**src/rtl/keypad_pkg.sv**
```systemverilog
// Shared types for the keypad scanner: matrix size, debounce states and
// per-scan decode result, plus the snapshot decoder used at end of scan.
package keypad_pkg;
  localparam int NUM_ROWS = 4;
  localparam int NUM_COLS = 4;
  localparam int CODE_W   = 4;

  typedef enum logic {IDLE, HELD} deb_state_t;
  typedef enum logic [1:0] {NONE, ONE, MULTI} decode_t;

  typedef struct packed {
    decode_t             kind;
    logic [CODE_W-1:0]   code;
  } scan_result_t;

  // Snapshot bit index is row*NUM_COLS + col, which is exactly the key code.
  function automatic scan_result_t decode_scan(input logic [NUM_ROWS*NUM_COLS-1:0] snap);
    scan_result_t res;
    int unsigned  hits;
    hits     = 0;
    res.code = '0;
    for (int i = 0; i < NUM_ROWS*NUM_COLS; i++) begin
      if (snap[i]) begin
        hits++;
        res.code = CODE_W'(i);
      end
    end
    if (hits == 0)
      res.kind = NONE;
    else if (hits == 1)
      res.kind = ONE;
    else
      res.kind = MULTI;
    return res;
  endfunction
endpackage

```
**src/rtl/keypad_scan_if.sv**
```systemverilog
// Peripheral-bus side of the keypad scanner: key events, digit history, clear.
interface keypad_scan_if;
  import keypad_pkg::*;

  logic              key_valid;
  logic [CODE_W-1:0] key_code;
  logic              key_held;
  logic [15:0]       digits;
  logic              clear;

  modport master (output key_valid, key_code, key_held, digits, input clear);
  modport slave  (input key_valid, key_code, key_held, digits, output clear);
endinterface

```
**src/rtl/keypad_debounce.sv**
```systemverilog
// Press/release debounce FSM, evaluated once per full keypad scan.
module keypad_debounce
  import keypad_pkg::*;
#(
  parameter int DEBOUNCE_SCANS = 4
) (
  input  logic              clk,
  input  logic              reset,
  input  logic              scan_done,
  input  decode_t           result,
  input  logic [CODE_W-1:0] code,
  output logic              accept,
  output logic              key_held
);
  localparam logic [3:0] K_TARGET = 4'(DEBOUNCE_SCANS);

  deb_state_t        state_reg;
  logic [3:0]        k_reg;
  logic [CODE_W-1:0] cand_reg;
  logic [3:0]        k_idle_next;

  // A ONE scan extends the run only if it repeats the current candidate.
  always_comb begin
    accept      = 1'b0;
    k_idle_next = 4'd1;
    if (state_reg == IDLE && result == ONE) begin
      k_idle_next = (code == cand_reg) ? k_reg + 4'd1 : 4'd1;
      accept      = scan_done && (k_idle_next == K_TARGET);
    end
  end

  always_ff @(posedge clk) begin
    if (reset) begin
      state_reg <= IDLE;
      k_reg     <= 4'd0;
      cand_reg  <= '0;
      key_held  <= 1'b0;
    end else if (scan_done) begin
      case (state_reg)
        IDLE: begin
          if (result == ONE) begin
            cand_reg <= code;
            if (accept) begin
              state_reg <= HELD;
              k_reg     <= 4'd0;
              key_held  <= 1'b1;
            end else begin
              k_reg <= k_idle_next;
            end
          end else begin
            k_reg <= 4'd0;
          end
        end
        HELD: begin
          if (result == NONE) begin
            if (k_reg + 4'd1 == K_TARGET) begin
              state_reg <= IDLE;
              k_reg     <= 4'd0;
              key_held  <= 1'b0;
            end else begin
              k_reg <= k_reg + 4'd1;
            end
          end else begin
            k_reg <= 4'd0;
          end
        end
        default: state_reg <= IDLE;
      endcase
    end
  end
endmodule

```
**src/rtl/keypad_scan.sv**
```systemverilog
// 4x4 active-low keypad scanner: column drive, row synchronizer, snapshot
// decode, debounced key events and a four-digit history for the display.
module keypad_scan
  import keypad_pkg::*;
#(
  parameter int SCAN_INTERVAL  = 40000000/1000 - 1,
  parameter int DEBOUNCE_SCANS = 4
) (
  input  logic                clk,
  input  logic                reset,
  input  logic [NUM_ROWS-1:0] row_in,
  output logic [NUM_COLS-1:0] col_sel,
  keypad_scan_if.master       bus
);
  localparam int CNT_W = $clog2(SCAN_INTERVAL + 1);
  localparam int SNAP_W = NUM_ROWS * NUM_COLS;

  logic [CNT_W-1:0]    dwell_reg;
  logic [1:0]          col_reg;
  logic [NUM_COLS-1:0] col_sel_reg;
  logic [NUM_ROWS-1:0] sync1_reg, sync2_reg;
  logic [SNAP_W-1:0]   snap_reg, snap_next;
  logic                sample, scan_done;
  scan_result_t        decoded;
  logic                accept, key_held;
  logic                key_valid_reg;
  logic [CODE_W-1:0]   key_code_reg;
  logic [15:0]         digits_reg;

  assign sample    = (dwell_reg == CNT_W'(SCAN_INTERVAL));
  assign scan_done = sample && (col_reg == 2'd3);

  // Synchronizer stores rows inverted so that 1 means "key down".
  always_ff @(posedge clk) begin
    if (reset) begin
      dwell_reg   <= '0;
      col_reg     <= 2'd0;
      col_sel_reg <= 4'b1110;
      sync1_reg   <= '0;
      sync2_reg   <= '0;
      snap_reg    <= '0;
    end else begin
      sync1_reg <= ~row_in;
      sync2_reg <= sync1_reg;
      snap_reg  <= snap_next;
      if (sample) begin
        dwell_reg   <= '0;
        col_reg     <= col_reg + 2'd1;
        col_sel_reg <= ~(4'b0001 << (col_reg + 2'd1));
      end else begin
        dwell_reg <= dwell_reg + 1'b1;
      end
    end
  end

  // Column 3's rows are folded in combinationally so the decode sees the whole scan.
  for (genvar gi = 0; gi < NUM_ROWS; gi++) begin : g_row
    for (genvar gc = 0; gc < NUM_COLS; gc++) begin : g_col
      assign snap_next[gi*NUM_COLS + gc] =
        (sample && col_reg == 2'(gc)) ? sync2_reg[gi] : snap_reg[gi*NUM_COLS + gc];
    end
  end

  assign decoded = decode_scan(snap_next);

  keypad_debounce #(
    .DEBOUNCE_SCANS(DEBOUNCE_SCANS)
  ) u_debounce (
    .clk      (clk),
    .reset    (reset),
    .scan_done(scan_done),
    .result   (decoded.kind),
    .code     (decoded.code),
    .accept   (accept),
    .key_held (key_held)
  );

  always_ff @(posedge clk) begin
    if (reset) begin
      key_valid_reg <= 1'b0;
      key_code_reg  <= '0;
      digits_reg    <= '0;
    end else begin
      key_valid_reg <= accept;
      if (accept)
        key_code_reg <= decoded.code;
      if (bus.clear)
        digits_reg <= '0;
      else if (accept)
        digits_reg <= {digits_reg[11:0], decoded.code};
    end
  end

  assign col_sel       = col_sel_reg;
  assign bus.key_valid = key_valid_reg;
  assign bus.key_code  = key_code_reg;
  assign bus.key_held  = key_held;
  assign bus.digits    = digits_reg;
endmodule

```
**src/flat_wrapper.sv**
```systemverilog
// flat-port wrapper written by rule: the top's interface ports become plain ports
module keypad_scan_flat import keypad_pkg::*;
#(
  parameter int SCAN_INTERVAL  = 40000000/1000 - 1,
  parameter int DEBOUNCE_SCANS = 4
)
  (clk, reset, row_in, col_sel, bus_key_valid, bus_key_code, bus_key_held, bus_digits, bus_clear);
  keypad_scan_if bus_i ();
  input  logic clk;
  input  logic reset;
  input  logic [NUM_ROWS-1:0] row_in;
  output logic [NUM_COLS-1:0] col_sel;
  output wire logic [$bits(bus_i.key_valid)-1:0] bus_key_valid;
  output wire logic [$bits(bus_i.key_code)-1:0] bus_key_code;
  output wire logic [$bits(bus_i.key_held)-1:0] bus_key_held;
  output wire logic [$bits(bus_i.digits)-1:0] bus_digits;
  input wire logic [$bits(bus_i.clear)-1:0] bus_clear;
  assign bus_key_valid = bus_i.key_valid;
  assign bus_key_code = bus_i.key_code;
  assign bus_key_held = bus_i.key_held;
  assign bus_digits = bus_i.digits;
  assign bus_i.clear = bus_clear;
  keypad_scan #(.SCAN_INTERVAL(SCAN_INTERVAL), .DEBOUNCE_SCANS(DEBOUNCE_SCANS)) u_core (.clk(clk), .reset(reset), .row_in(row_in), .col_sel(col_sel), .bus(bus_i));
endmodule
```
**config.mk**
```make
export PLATFORM = ihp-sg13g2
export DESIGN_NAME = keypad_scan_flat
export DESIGN_NICKNAME = d
export VERILOG_FILES = /design/src/rtl/keypad_pkg.sv /design/src/rtl/keypad_scan_if.sv /design/src/rtl/keypad_debounce.sv /design/src/rtl/keypad_scan.sv /design/src/flat_wrapper.sv
export SDC_FILE = /design/constraint.sdc
export NUM_CORES = 1
export LEC_CHECK = 0
export ABC_CLOCK_PERIOD_IN_PS = 9250
export BUFFER_PORTS_ARGS = -buffer_cell sg13g2_buf_4
export CORE_MARGIN = 24
export CORE_UTILIZATION = 35
export CTS_BUF_LIST = sg13g2_buf_4 sg13g2_buf_8
export CTS_CLUSTER_DIAMETER = 150
export DETAILED_ROUTE_END_ITERATION = 16
export SLEW_MARGIN = 5
export SYNTH_ARGS = -nofsm -noshare
export SYNTH_HDL_FRONTEND = slang
export SYNTH_HIERARCHICAL = 1
export SYNTH_SLANG_ARGS = --single-unit
```
**constraint.sdc**
```tcl
create_clock -name clk -period 9.25 [get_ports clk]
set_input_delay 0.4625 -clock clk [delete_from_list [all_inputs] [get_ports clk]]
set_output_delay 0.4625 -clock clk [all_outputs]
set_load 0.005 [all_outputs]
```
==> qor.csv, run 1 <==
stage,metric,value,unit
routing,drt_wl_total,15000,um
clock_tree,htreeDepth,4,
yosys,synth-xor-area-share,8.54,%
clock_tree,tritoncts,built,
yosys,yosysSeqAreaShare,43.5,%
critical_path,ff2ff_path_depth,26,
yosys,synth_top_area_share,43.5,%
routing,ant_nets,0,
worst_hold_path,worstHoldPathType,flip-flop to flip-flop,
yosys,synth_compound_area_share,10.6,%
floorplan,num_rows,40,
status,status,"finished, violations left",
yosys,synth_warnings,5,
routing,via_count,3912,
placed_design,place_area,0.00949,mm^2
yosys,synth.area.top_cells,"dfrbpq_1 44%, xnor2_1 6.7%, nor2_1 5.3%, a21oi_1 4.3%, o21ai_1 4.1%",
yosys,ys_ff_latch,77,
layout,nets,685,
layout,diodes,0,
yosys,syn_avg_cell_area,15.4,um^2
global_routing,grt_pass1_wl,25000,um
yosys,synthCells,564,
clock_tree,cts_buffers,17,
pwr,p_total,685,uW
pwr,static-leakage-power,903,nW
placed_design,dp_hpwl,11900,um
clock_tree,cts_root_buf,buf_8,
critical_path,crit_path_top_delay_cell,nand4_1,
floorplan,core-area,0.0237,mm^2
floorplan,n_tap_cell,0,
placed_design,dp_cells,659,
global_routing,antenna_found_initial,0,
timing,tightest_slew,0.478,ns
routing,drc_errors,0,
placed_design,place_congestion,0.480,
timing,finalMaxSlewViolations,0,
critical_path,crit_type,flip-flop to flip-flop,
floorplan,start_util,36.5,%
worst_hold_path,hold-path-cell-count,1,
floorplan,ios,33,
yosys,synth_ff_type,dfrbpq_1,
placed_design,port_buffers,32,
routing,dr.pass1.iters,4,
yosys,synth.most_common_cell,dfrbpq_1,
timing,max_freq,203,MHz
clock_tree,clock_latency,0.23,ns
global_routing,grt_max_degree,17,
critical_path,crit_arrival,5.03,ns
yosys,synthesis.area,0.00867,mm^2
clock_tree,cts_setup_buffers,0,
floorplan,die_w,205,um
critical_path,cp_max_fo,8,
layout,fillers,1488,
critical_path,end_kind,flip-flop,
clock_tree,cts.sink_count,77,
timing,hold_violations,0,
floorplan,die_area,0.0422,mm^2
job,drv_cap,0,
layout,drive_gt1_share,8.98,%
timing,min_period,4.93,ns
critical_path,worstPathRequired,9.36,ns
critical_path,critPathMaxStageDelay,0.41,ns
timing,setup_viol,0,
clock_tree,cts.path.max_buffers,2,
layout,final_cells,679,
yosys,synth_cell_types,35,
layout,fin_area,0.00991,mm^2
yosys,muxShareOfSynthArea,4.21,%
timing,hold_ws,0.259,ns
pwr,powerDensity,69.2,mW/mm^2
global_routing,grt_pass1_vias,4064,
timing,finalClockSkew,0.00515,ns
routing,viasPerCell,5.76,
global_routing,grt_overflow,0,
routing,wire_per_inst,22.1,um
critical_path,cp-start-kind,flip-flop,
clock_tree,cts.clk_slew.worst_paths,0.03,ns
timing,drv_fanout,1,
global_routing,grt_usage,5.08,%
yosys,synth_comb_area_leader,simple AND/OR/NAND/NOR gates,
routing,drtIter0Drc,175,
timing,fin_setup_tns,0,ns
yosys,synth_area_leader_cell,dfrbpq_1,
yosys,synth.cells.most_frequent,"77 x dfrbpq_1, 63 x nor2_1, 48 x nand2_1, 41 x a21oi_1, 40 x xnor2_1",
clock_tree,ctsHoldBuffers,0,
timing,rsz0062_at_grt,false,
clock_tree,cts_resized,0,
status,violations,fanout limit,
layout,syn_to_final_growth,14.3,%
pwr,ir_drop,1190,uV
floorplan,die_y,205,um
yosys,synthSimpleGateAreaFrac,27.4,%
critical_path,cpMostUsedCell,buf_1,
timing,slew_headroom,80.9,%
timing,min_period_over_period,53.3,%
## worst max-delay path: cells and delay by family (launching register included)
family,cells,cell delay [ns]
AOI/OAI and AO/OA,2,0.29
and+or+nand+nor,13,2.45
xor gates and xnor gates,2,0.28
DFF,1,0.23
muxes,1,0.31
buffers and inverters,8,1.22
## layout make-up
cell class	count	area, um^2	area share [%]
Clock buffer	17	401	4.05
Inverter	19	109	1.10
Sequential cell	77	3770	38.1
Tie cell	77	559	5.64
Multi-Input combinational cell	428	4400	44.4
Clock inverter	3	16.3	0.165
Timing Repair Buffer	58	653	6.59
## path summary, 6_finish.rpt
path	start	end	slack, ns
max	u_core/dwell_reg[0]	u_core/bus.digits[11]	4.32
min	u_core/sync1_reg[0]	u_core/sync2_reg[0]	0.26
max reg2reg	u_core/dwell_reg[0]	u_core/bus.digits[11]	4.32
min reg2reg	u_core/sync1_reg[0]	u_core/sync2_reg[0]	0.26
## cell usage in the layout (no fill, tap or decap), types with 21 or more instances in the layout
cell | synthesis | layout
tiehi | 2 | 77
nor3_1 | 21 | 21
inv_1 | 18 | 21
buf_4 | 1 | 32
nor2_1 | 63 | 63
a21oi_1 | 41 | 41
nand2_1 | 48 | 48
dfrbpq_1 | 77 | 77
o21ai_1 | 39 | 39
nand2b_1 | 25 | 25
and2_1 | 23 | 23
xnor2_1 | 40 | 40
buf_1 | 26 | 26
## report_power, final
part / total, mW / internal (mW) / switching, mW
sequential: 0.453 / 0.452 / 0.00159
clock: 0.221 / 0.134 / 0.0857
combinational: 0.0110 / 0.00312 / 0.00780
## layer usage
metal	global-route usage, %	wire length, um	vias to the layer above
Metal5	0	0	-
Metal3	7.69	6090	73
Metal2	13.1	8540	1720
Metal4	0.105	374	0
Metal1	-	-	2119
## through the flow
stage	setup WS [ns]	util, %
2_1_floorplan	5.62	-
3_3_place_gp	4.68	40.0
3_5_place_dp	4.37	40.0
4_1_cts	4.37	41.7
5_1_grt	3.77	41.7
6_report	4.32	41.7
## cells by family after synthesis
kind of cell | after synthesis
flip-flops | 77
other | 2
multiplexers | 20
buffers and inverters | 57
AND/OR/NAND/NOR | 262
XOR/XNOR | 51
AO/OA/AOI/OAI | 95
(Power assumes the default switching activity.)
==> inputs of run 2 (changes only) <==
Settings changed: ABC_CLOCK_PERIOD_IN_PS 9250 to 5000.
Clock period 9.25 ns to 5 ns, I/O delays scaled along.
==> qor.csv, run 2 (synthesis gave the netlist of run 1 again) <==
stage,metric,value,unit,change
status,status,"finished, violations left",,
status,violations,fanout limit,,
clock_tree,cts_resized,0,,unchanged
critical_path,worstPathRequired,5.11,ns,-4.25 ns
routing,viasPerCell,5.81,,+0.89%
floorplan,die_area,0.0422,mm^2,unchanged
routing,wire_per_inst,21.7,um,-1.6%
floorplan,num_rows,40,,unchanged
placed_design,port_buffers,32,,unchanged
routing,wl_metal4,409,um,+9.4%
global_routing,grt_usage,4.97,%,-0.10 points
clock_tree,cts.clk_slew.worst_paths,0.03,ns,about the same
clock_tree,ctsHoldBuffers,0,,unchanged
pwr,ir_drop,2790,uV,+130%
layout,fillers,1476,,-0.81%
clock_tree,htreeDepth,4,,unchanged
clock_tree,clock_latency,0.23,ns,about the same
timing,fin_setup_tns,0,ns,unchanged
timing,max_freq,224,MHz,+11%
routing,drc_errors,0,,unchanged
floorplan,die_y,205,um,unchanged
layout,final_cell_mix,"77 x dfrbpq_1, 77 x tiehi, 63 x nor2_1",,
timing,min_period,4.46,ns,-0.469 ns
routing,wl_metal3,6260,um,+2.7%
timing,slew_headroom,79.9,%,-1.0 points
timing,drv_fanout,1,,unchanged
clock_tree,cts.path.max_buffers,2,,unchanged
timing,setup_viol,0,,unchanged
critical_path,cp-start-kind,flip-flop,,
floorplan,start_util,36.5,%,unchanged
routing,wl_metal2,8180,um,-4.1%
critical_path,cp_max_fo,8,,unchanged
global_routing,antenna_found_initial,0,,unchanged
global_routing,grt_overflow,0,,unchanged
clock_tree,cts_root_buf,buf_8,,
floorplan,ios,33,,unchanged
layout,diodes,0,,unchanged
routing,ant_nets,0,,unchanged
placed_design,dp_hpwl,11800,um,-0.51%
timing,hold_ws,0.143,ns,-0.117 ns
floorplan,core-area,0.0237,mm^2,unchanged
routing,via_count,3970,,+1.5%
timing,tightest_slew,0.504,ns,+0.0257 ns
timing,finalMaxSlewViolations,0,,unchanged
clock_tree,cts_setup_buffers,0,,unchanged
routing,drtIter0Drc,198,,+13%
pwr,static-leakage-power,901,nW,-0.21%
clock_tree,tritoncts,built,,
layout,nets,689,,+0.58%
timing,hold_violations,0,,unchanged
timing,min_period_over_period,89.1,%,+36 points
placed_design,place_congestion,0.480,,about the same
critical_path,end_kind,flip-flop,,
global_routing,grt_max_degree,17,,unchanged
global_routing,grt_pass1_vias,3956,,-2.7%
floorplan,die_w,205,um,unchanged
routing,drt_wl_total,14900,um,-1.0%
job,drv_cap,0,,unchanged
critical_path,crit_arrival,4.57,ns,-0.46 ns
global_routing,grt_pass1_wl,24300,um,-2.5%
pwr,powerDensity,128,mW/mm^2,+85%
clock_tree,cts.sink_count,77,,unchanged
layout,drive_gt1_share,8.93,%,-0.053 points
worst_hold_path,worstHoldPathType,primary input to flip-flop,,
clock_tree,cts_buffers,17,,unchanged
floorplan,n_tap_cell,0,,unchanged
routing,dr.pass1.iters,4,,unchanged
timing,finalClockSkew,0.00645,ns,+0.00131 ns
layout,syn_to_final_growth,14.6,%,
critical_path,crit_type,flip-flop to flip-flop,,
timing,rsz0062_at_grt,false,,
[run 2: power breakdown]
group          switching [mW]  internal [mW]
Sequential            0.00277          0.835
Combinational          0.0144        0.00590
Clock                   0.162          0.249
[run 2: cell type report]
cell class	count	area (um^2)	area share [%]
flip-flops and latches	77	3770	38.0
tie cells	77	559	5.62
clock buffers	17	401	4.04
repair buffers	62	682	6.87
multi-input cells	428	4400	44.2
inverters	19	109	1.10
clock inverters	3	16.3	0.164
[run 2: routing by layer]
layer / global-route usage, % / part of all wire, %
Metal2: 13.0 / 55
Metal3: 7.44 / 42
Metal4: 0.0628 / 2.8
Metal5: 0 / 0
[run 2: through the flow]
step / utilization [%] / setup WS, ns / power [mW] / std cells / area (um^2)
4_1_cts: 41.9 / 0.546 / 1.28 / 683 / 9940
3_3_place_gp: 40.1 / 0.783 / 0.865 / 663 / 9520
6_report: 41.9 / 0.543 / 1.27 / 683 / 9940
3_5_place_dp: 40.1 / 0.547 / 0.865 / 663 / 9520
5_1_grt: 41.9 / 0.113 / 1.31 / 683 / 9940
2_1_floorplan: - / 1.37 / 0.860 / 639 / 9210
[run 2: worst max-delay path, stage by stage (launching register included)]
cell and delay [ns]:
dfrbpq_1 0.22, and4_1 0.25, nand4_1 0.39, nor3_2 0.13, buf_1 0.19, mux2_1 0.27
xnor2_1 0.13, xnor2_1 0.18, buf_1 0.20, buf_1 0.18, mux2_1 0.19, nor3_1 0.21
nand3_1 0.16, nand3_1 0.08, nand3_1 0.09, a221oi_1 0.21, and3_1 0.22, inv_4 0.04
nor3_2 0.10, and2_1 0.12, nand3_1 0.12, inv_1 0.15, buf_1 0.16, buf_1 0.16
nand2b_1 0.10, a21oi_1 0.07
[run 2: final timing paths]
| path | startpoint | endpoint | slack, ns | depth (start not counted) |
|---|---|---|---|---|
| worst min register to register | u_core/sync1_reg[3] | u_core/sync2_reg[3] | 0.26 | 1 |
| worst max register to register | u_core/dwell_reg[0] | u_core/bus.digits[12] | 0.54 | 25 |
| worst min-delay path | row_in[3] | u_core/sync1_reg[3] | 0.14 | 2 |
| worst max-delay path | u_core/dwell_reg[0] | u_core/bus.digits[12] | 0.54 | 25 |
==> inputs of run 3 (changes only) <==
Settings changed: PLACE_DENSITY_LB_ADDON from default to 0.08.
==> qor.csv, run 3 (synthesis gave the netlist of run 1 again) <==
stage,metric,value,unit,change
critical_path,crit_type,flip-flop to flip-flop,,
timing,finalMaxSlewViolations,0,,unchanged
placed_design,place_congestion,0.478,,-0.52%
layout,regArea,0.00377,mm^2,unchanged
routing,viasPerCell,5.68,,-2.3%
layout,fillers,1531,,+3.7%
floorplan,core-area,0.0237,mm^2,unchanged
critical_path,cp_max_fo,8,,unchanged
global_routing,grt_usage,5.18,%,+0.21 points
clock_tree,cts_buffers,17,,unchanged
global_routing,grt_overflow,0,,unchanged
timing,drv_fanout,1,,unchanged
clock_tree,cts.sink_count,77,,unchanged
timing,finalClockSkew,0.00444,ns,-0.00201 ns
layout,drive_gt1_share,8.93,%,unchanged
floorplan,die_area,0.0422,mm^2,unchanged
layout,diodes,0,,unchanged
layout,final_cells,683,,unchanged
layout,multi_input_area,0.00440,mm^2,unchanged
worst_hold_path,hold_end,u_core/sync1_reg[3],,
clock_tree,cts.path.max_buffers,2,,unchanged
pwr,static-leakage-power,890,nW,-1.2%
global_routing,grt_pass1_vias,4102,,+3.7%
routing,drt_wl_total,15400,um,+4.0%
timing,fin_setup_tns,0,ns,unchanged
timing,slew_headroom,81.2,%,+1.3 points
global_routing,grt_pass1_wl,25000,um,+2.8%
floorplan,n_tap_cell,0,,unchanged
floorplan,ios,33,,unchanged
layout,syn_to_final_growth,14.6,%,unchanged
clock_tree,ctsHoldBuffers,0,,unchanged
timing,min_period,4.40,ns,-0.0553 ns
global_routing,grt_max_degree,17,,unchanged
routing,dr.pass1.iters,4,,unchanged
clock_tree,tritoncts,built,,
floorplan,start_util,36.5,%,unchanged
routing,drtIter0Drc,135,,-32%
clock_tree,cts.clk_slew.worst_paths,0.03,ns,about the same
clock_tree,cts_setup_buffers,0,,unchanged
placed_design,place_area,0.00952,mm^2,unchanged
placed_design,port_buffers,32,,unchanged
critical_path,r2r-end,u_core/bus.digits[3],,
clock_tree,cts_resized,0,,unchanged
timing,max_freq,227,MHz,+1.3%
layout,fin_area,0.00994,mm^2,unchanged
worst_hold_path,hold-path-cell-count,2,,unchanged
critical_path,crit_arrival,4.50,ns,-0.07 ns
critical_path,worstPathRequired,5.09,ns,-0.02 ns
placed_design,place_ws,0.574,ns,+0.0265 ns
critical_path,cp-start-kind,flip-flop,,
timing,hold_ws,0.143,ns,+0.000527 ns
status,violations,fanout limit,,
pwr,powerDensity,128,mW/mm^2,+0.25%
floorplan,num_rows,40,,unchanged
placed_design,dp_hpwl,12200,um,+3.0%
routing,via_count,3880,,-2.3%
clock_tree,htreeDepth,4,,unchanged
placed_design,dp_cells,663,,unchanged
layout,nets,689,,unchanged
timing,setup_viol,0,,unchanged
timing,hold_violations,0,,unchanged
timing,rsz0062_at_grt,false,,
floorplan,die_y,205,um,unchanged
status,status,"finished, violations left",,
worst_hold_path,hp-start,row_in[3],,
timing,tightest_slew,0.470,ns,-0.0335 ns
timing,min_period_over_period,88.0,%,-1.1 points
clock_tree,cts_root_buf,buf_8,,
layout,final_cell_mix,"77 x dfrbpq_1, 77 x tiehi, 63 x nor2_1",,
global_routing,antenna_found_initial,0,,unchanged
critical_path,end_kind,flip-flop,,
routing,drc_errors,0,,unchanged
critical_path,regToRegSetupSlack,0.60,ns,+0.06 ns
timing,post-route-worst-setup-slack,0.598,ns,+0.0553 ns
critical_path,r2r-start,u_core/dwell_reg[0],,
job,drv_cap,0,,unchanged
floorplan,die_w,205,um,unchanged
routing,wire_per_inst,22.6,um,+4.0%
routing,ant_nets,0,,unchanged
worst_hold_path,worstHoldPathType,primary input to flip-flop,,
clock_tree,clock_latency,0.23,ns,about the same
critical_path,ff2ff_path_depth,25,,unchanged
pwr,ir_drop,2290,uV,-18%
run 3: critical path: stages (launching register included):
cell and delay [ns]:
dfrbpq_1 0.22, and4_1 0.24, nand4_1 0.28, buf_1 0.17, nor3_2 0.10, mux2_1 0.27, xnor2_1 0.13, xnor2_1 0.15
buf_1 0.18, buf_1 0.20, xnor2_1 0.23, xnor2_1 0.21, or2_1 0.17, nor3_1 0.15, a22oi_1 0.12, a221oi_1 0.20
and3_1 0.22, inv_4 0.05, nor3_2 0.09, and2_1 0.13, nand3_1 0.14, inv_1 0.12, buf_1 0.17, buf_1 0.17
nor2_1 0.07, nor3_1 0.09
run 3: area by class of cell:
| class | instances | share of cell area [%] |
|---|---|---|
| Clock buffer | 17 | 4.04 |
| Inverter | 19 | 1.10 |
| Tie cell | 77 | 5.62 |
| Clock inverter | 3 | 0.164 |
| Multi-Input combinational cell | 428 | 44.2 |
| Timing Repair Buffer | 62 | 6.87 |
| Sequential cell | 77 | 38.0 |
run 3: stage by stage:
| step | util [%] | total power, mW |
|---|---|---|
| 6_report | 41.9 | 1.27 |
| 3_3_place_gp | 40.1 | 0.866 |
| 4_1_cts | 41.9 | 1.29 |
| 3_5_place_dp | 40.1 | 0.866 |
| 2_1_floorplan | - | 0.860 |
| 5_1_grt | 41.9 | 1.31 |
run 3: where the power goes:
part / internal (mW) / total [mW] / switching [mW]
logic: 0.00588 / 0.0205 / 0.0146
registers: 0.835 / 0.838 / 0.00295
clock network: 0.249 / 0.414 / 0.165
run 3: worst max path at each step:
stage / cells after the start / end / slack (ns) / from
floorplan: 26 / u_core/bus.digits[3] / 1.37 / u_core/dwell_reg[1]
global placement: 25 / u_core/bus.digits[5] / 0.81 / u_core/dwell_reg[1]
detailed placement: 25 / u_core/bus.digits[12] / 0.57 / u_core/dwell_reg[0]
CTS: 25 / u_core/bus.digits[3] / 0.55 / u_core/dwell_reg[0]
global route: 25 / u_core/bus.digits[3] / 0.10 / u_core/dwell_reg[0]
finish: 25 / u_core/bus.digits[3] / 0.60 / u_core/dwell_reg[0]
run 3: metal layers:
metal / global-route usage, % / up-vias / routed length [um]
Metal2: 12.1 / 1725 / 7940
Metal3: 8.91 / 39 / 7240
Metal1: - / 2116 / -
Metal5: 0 / - / 0
Metal4: 0.0837 / 0 / 261
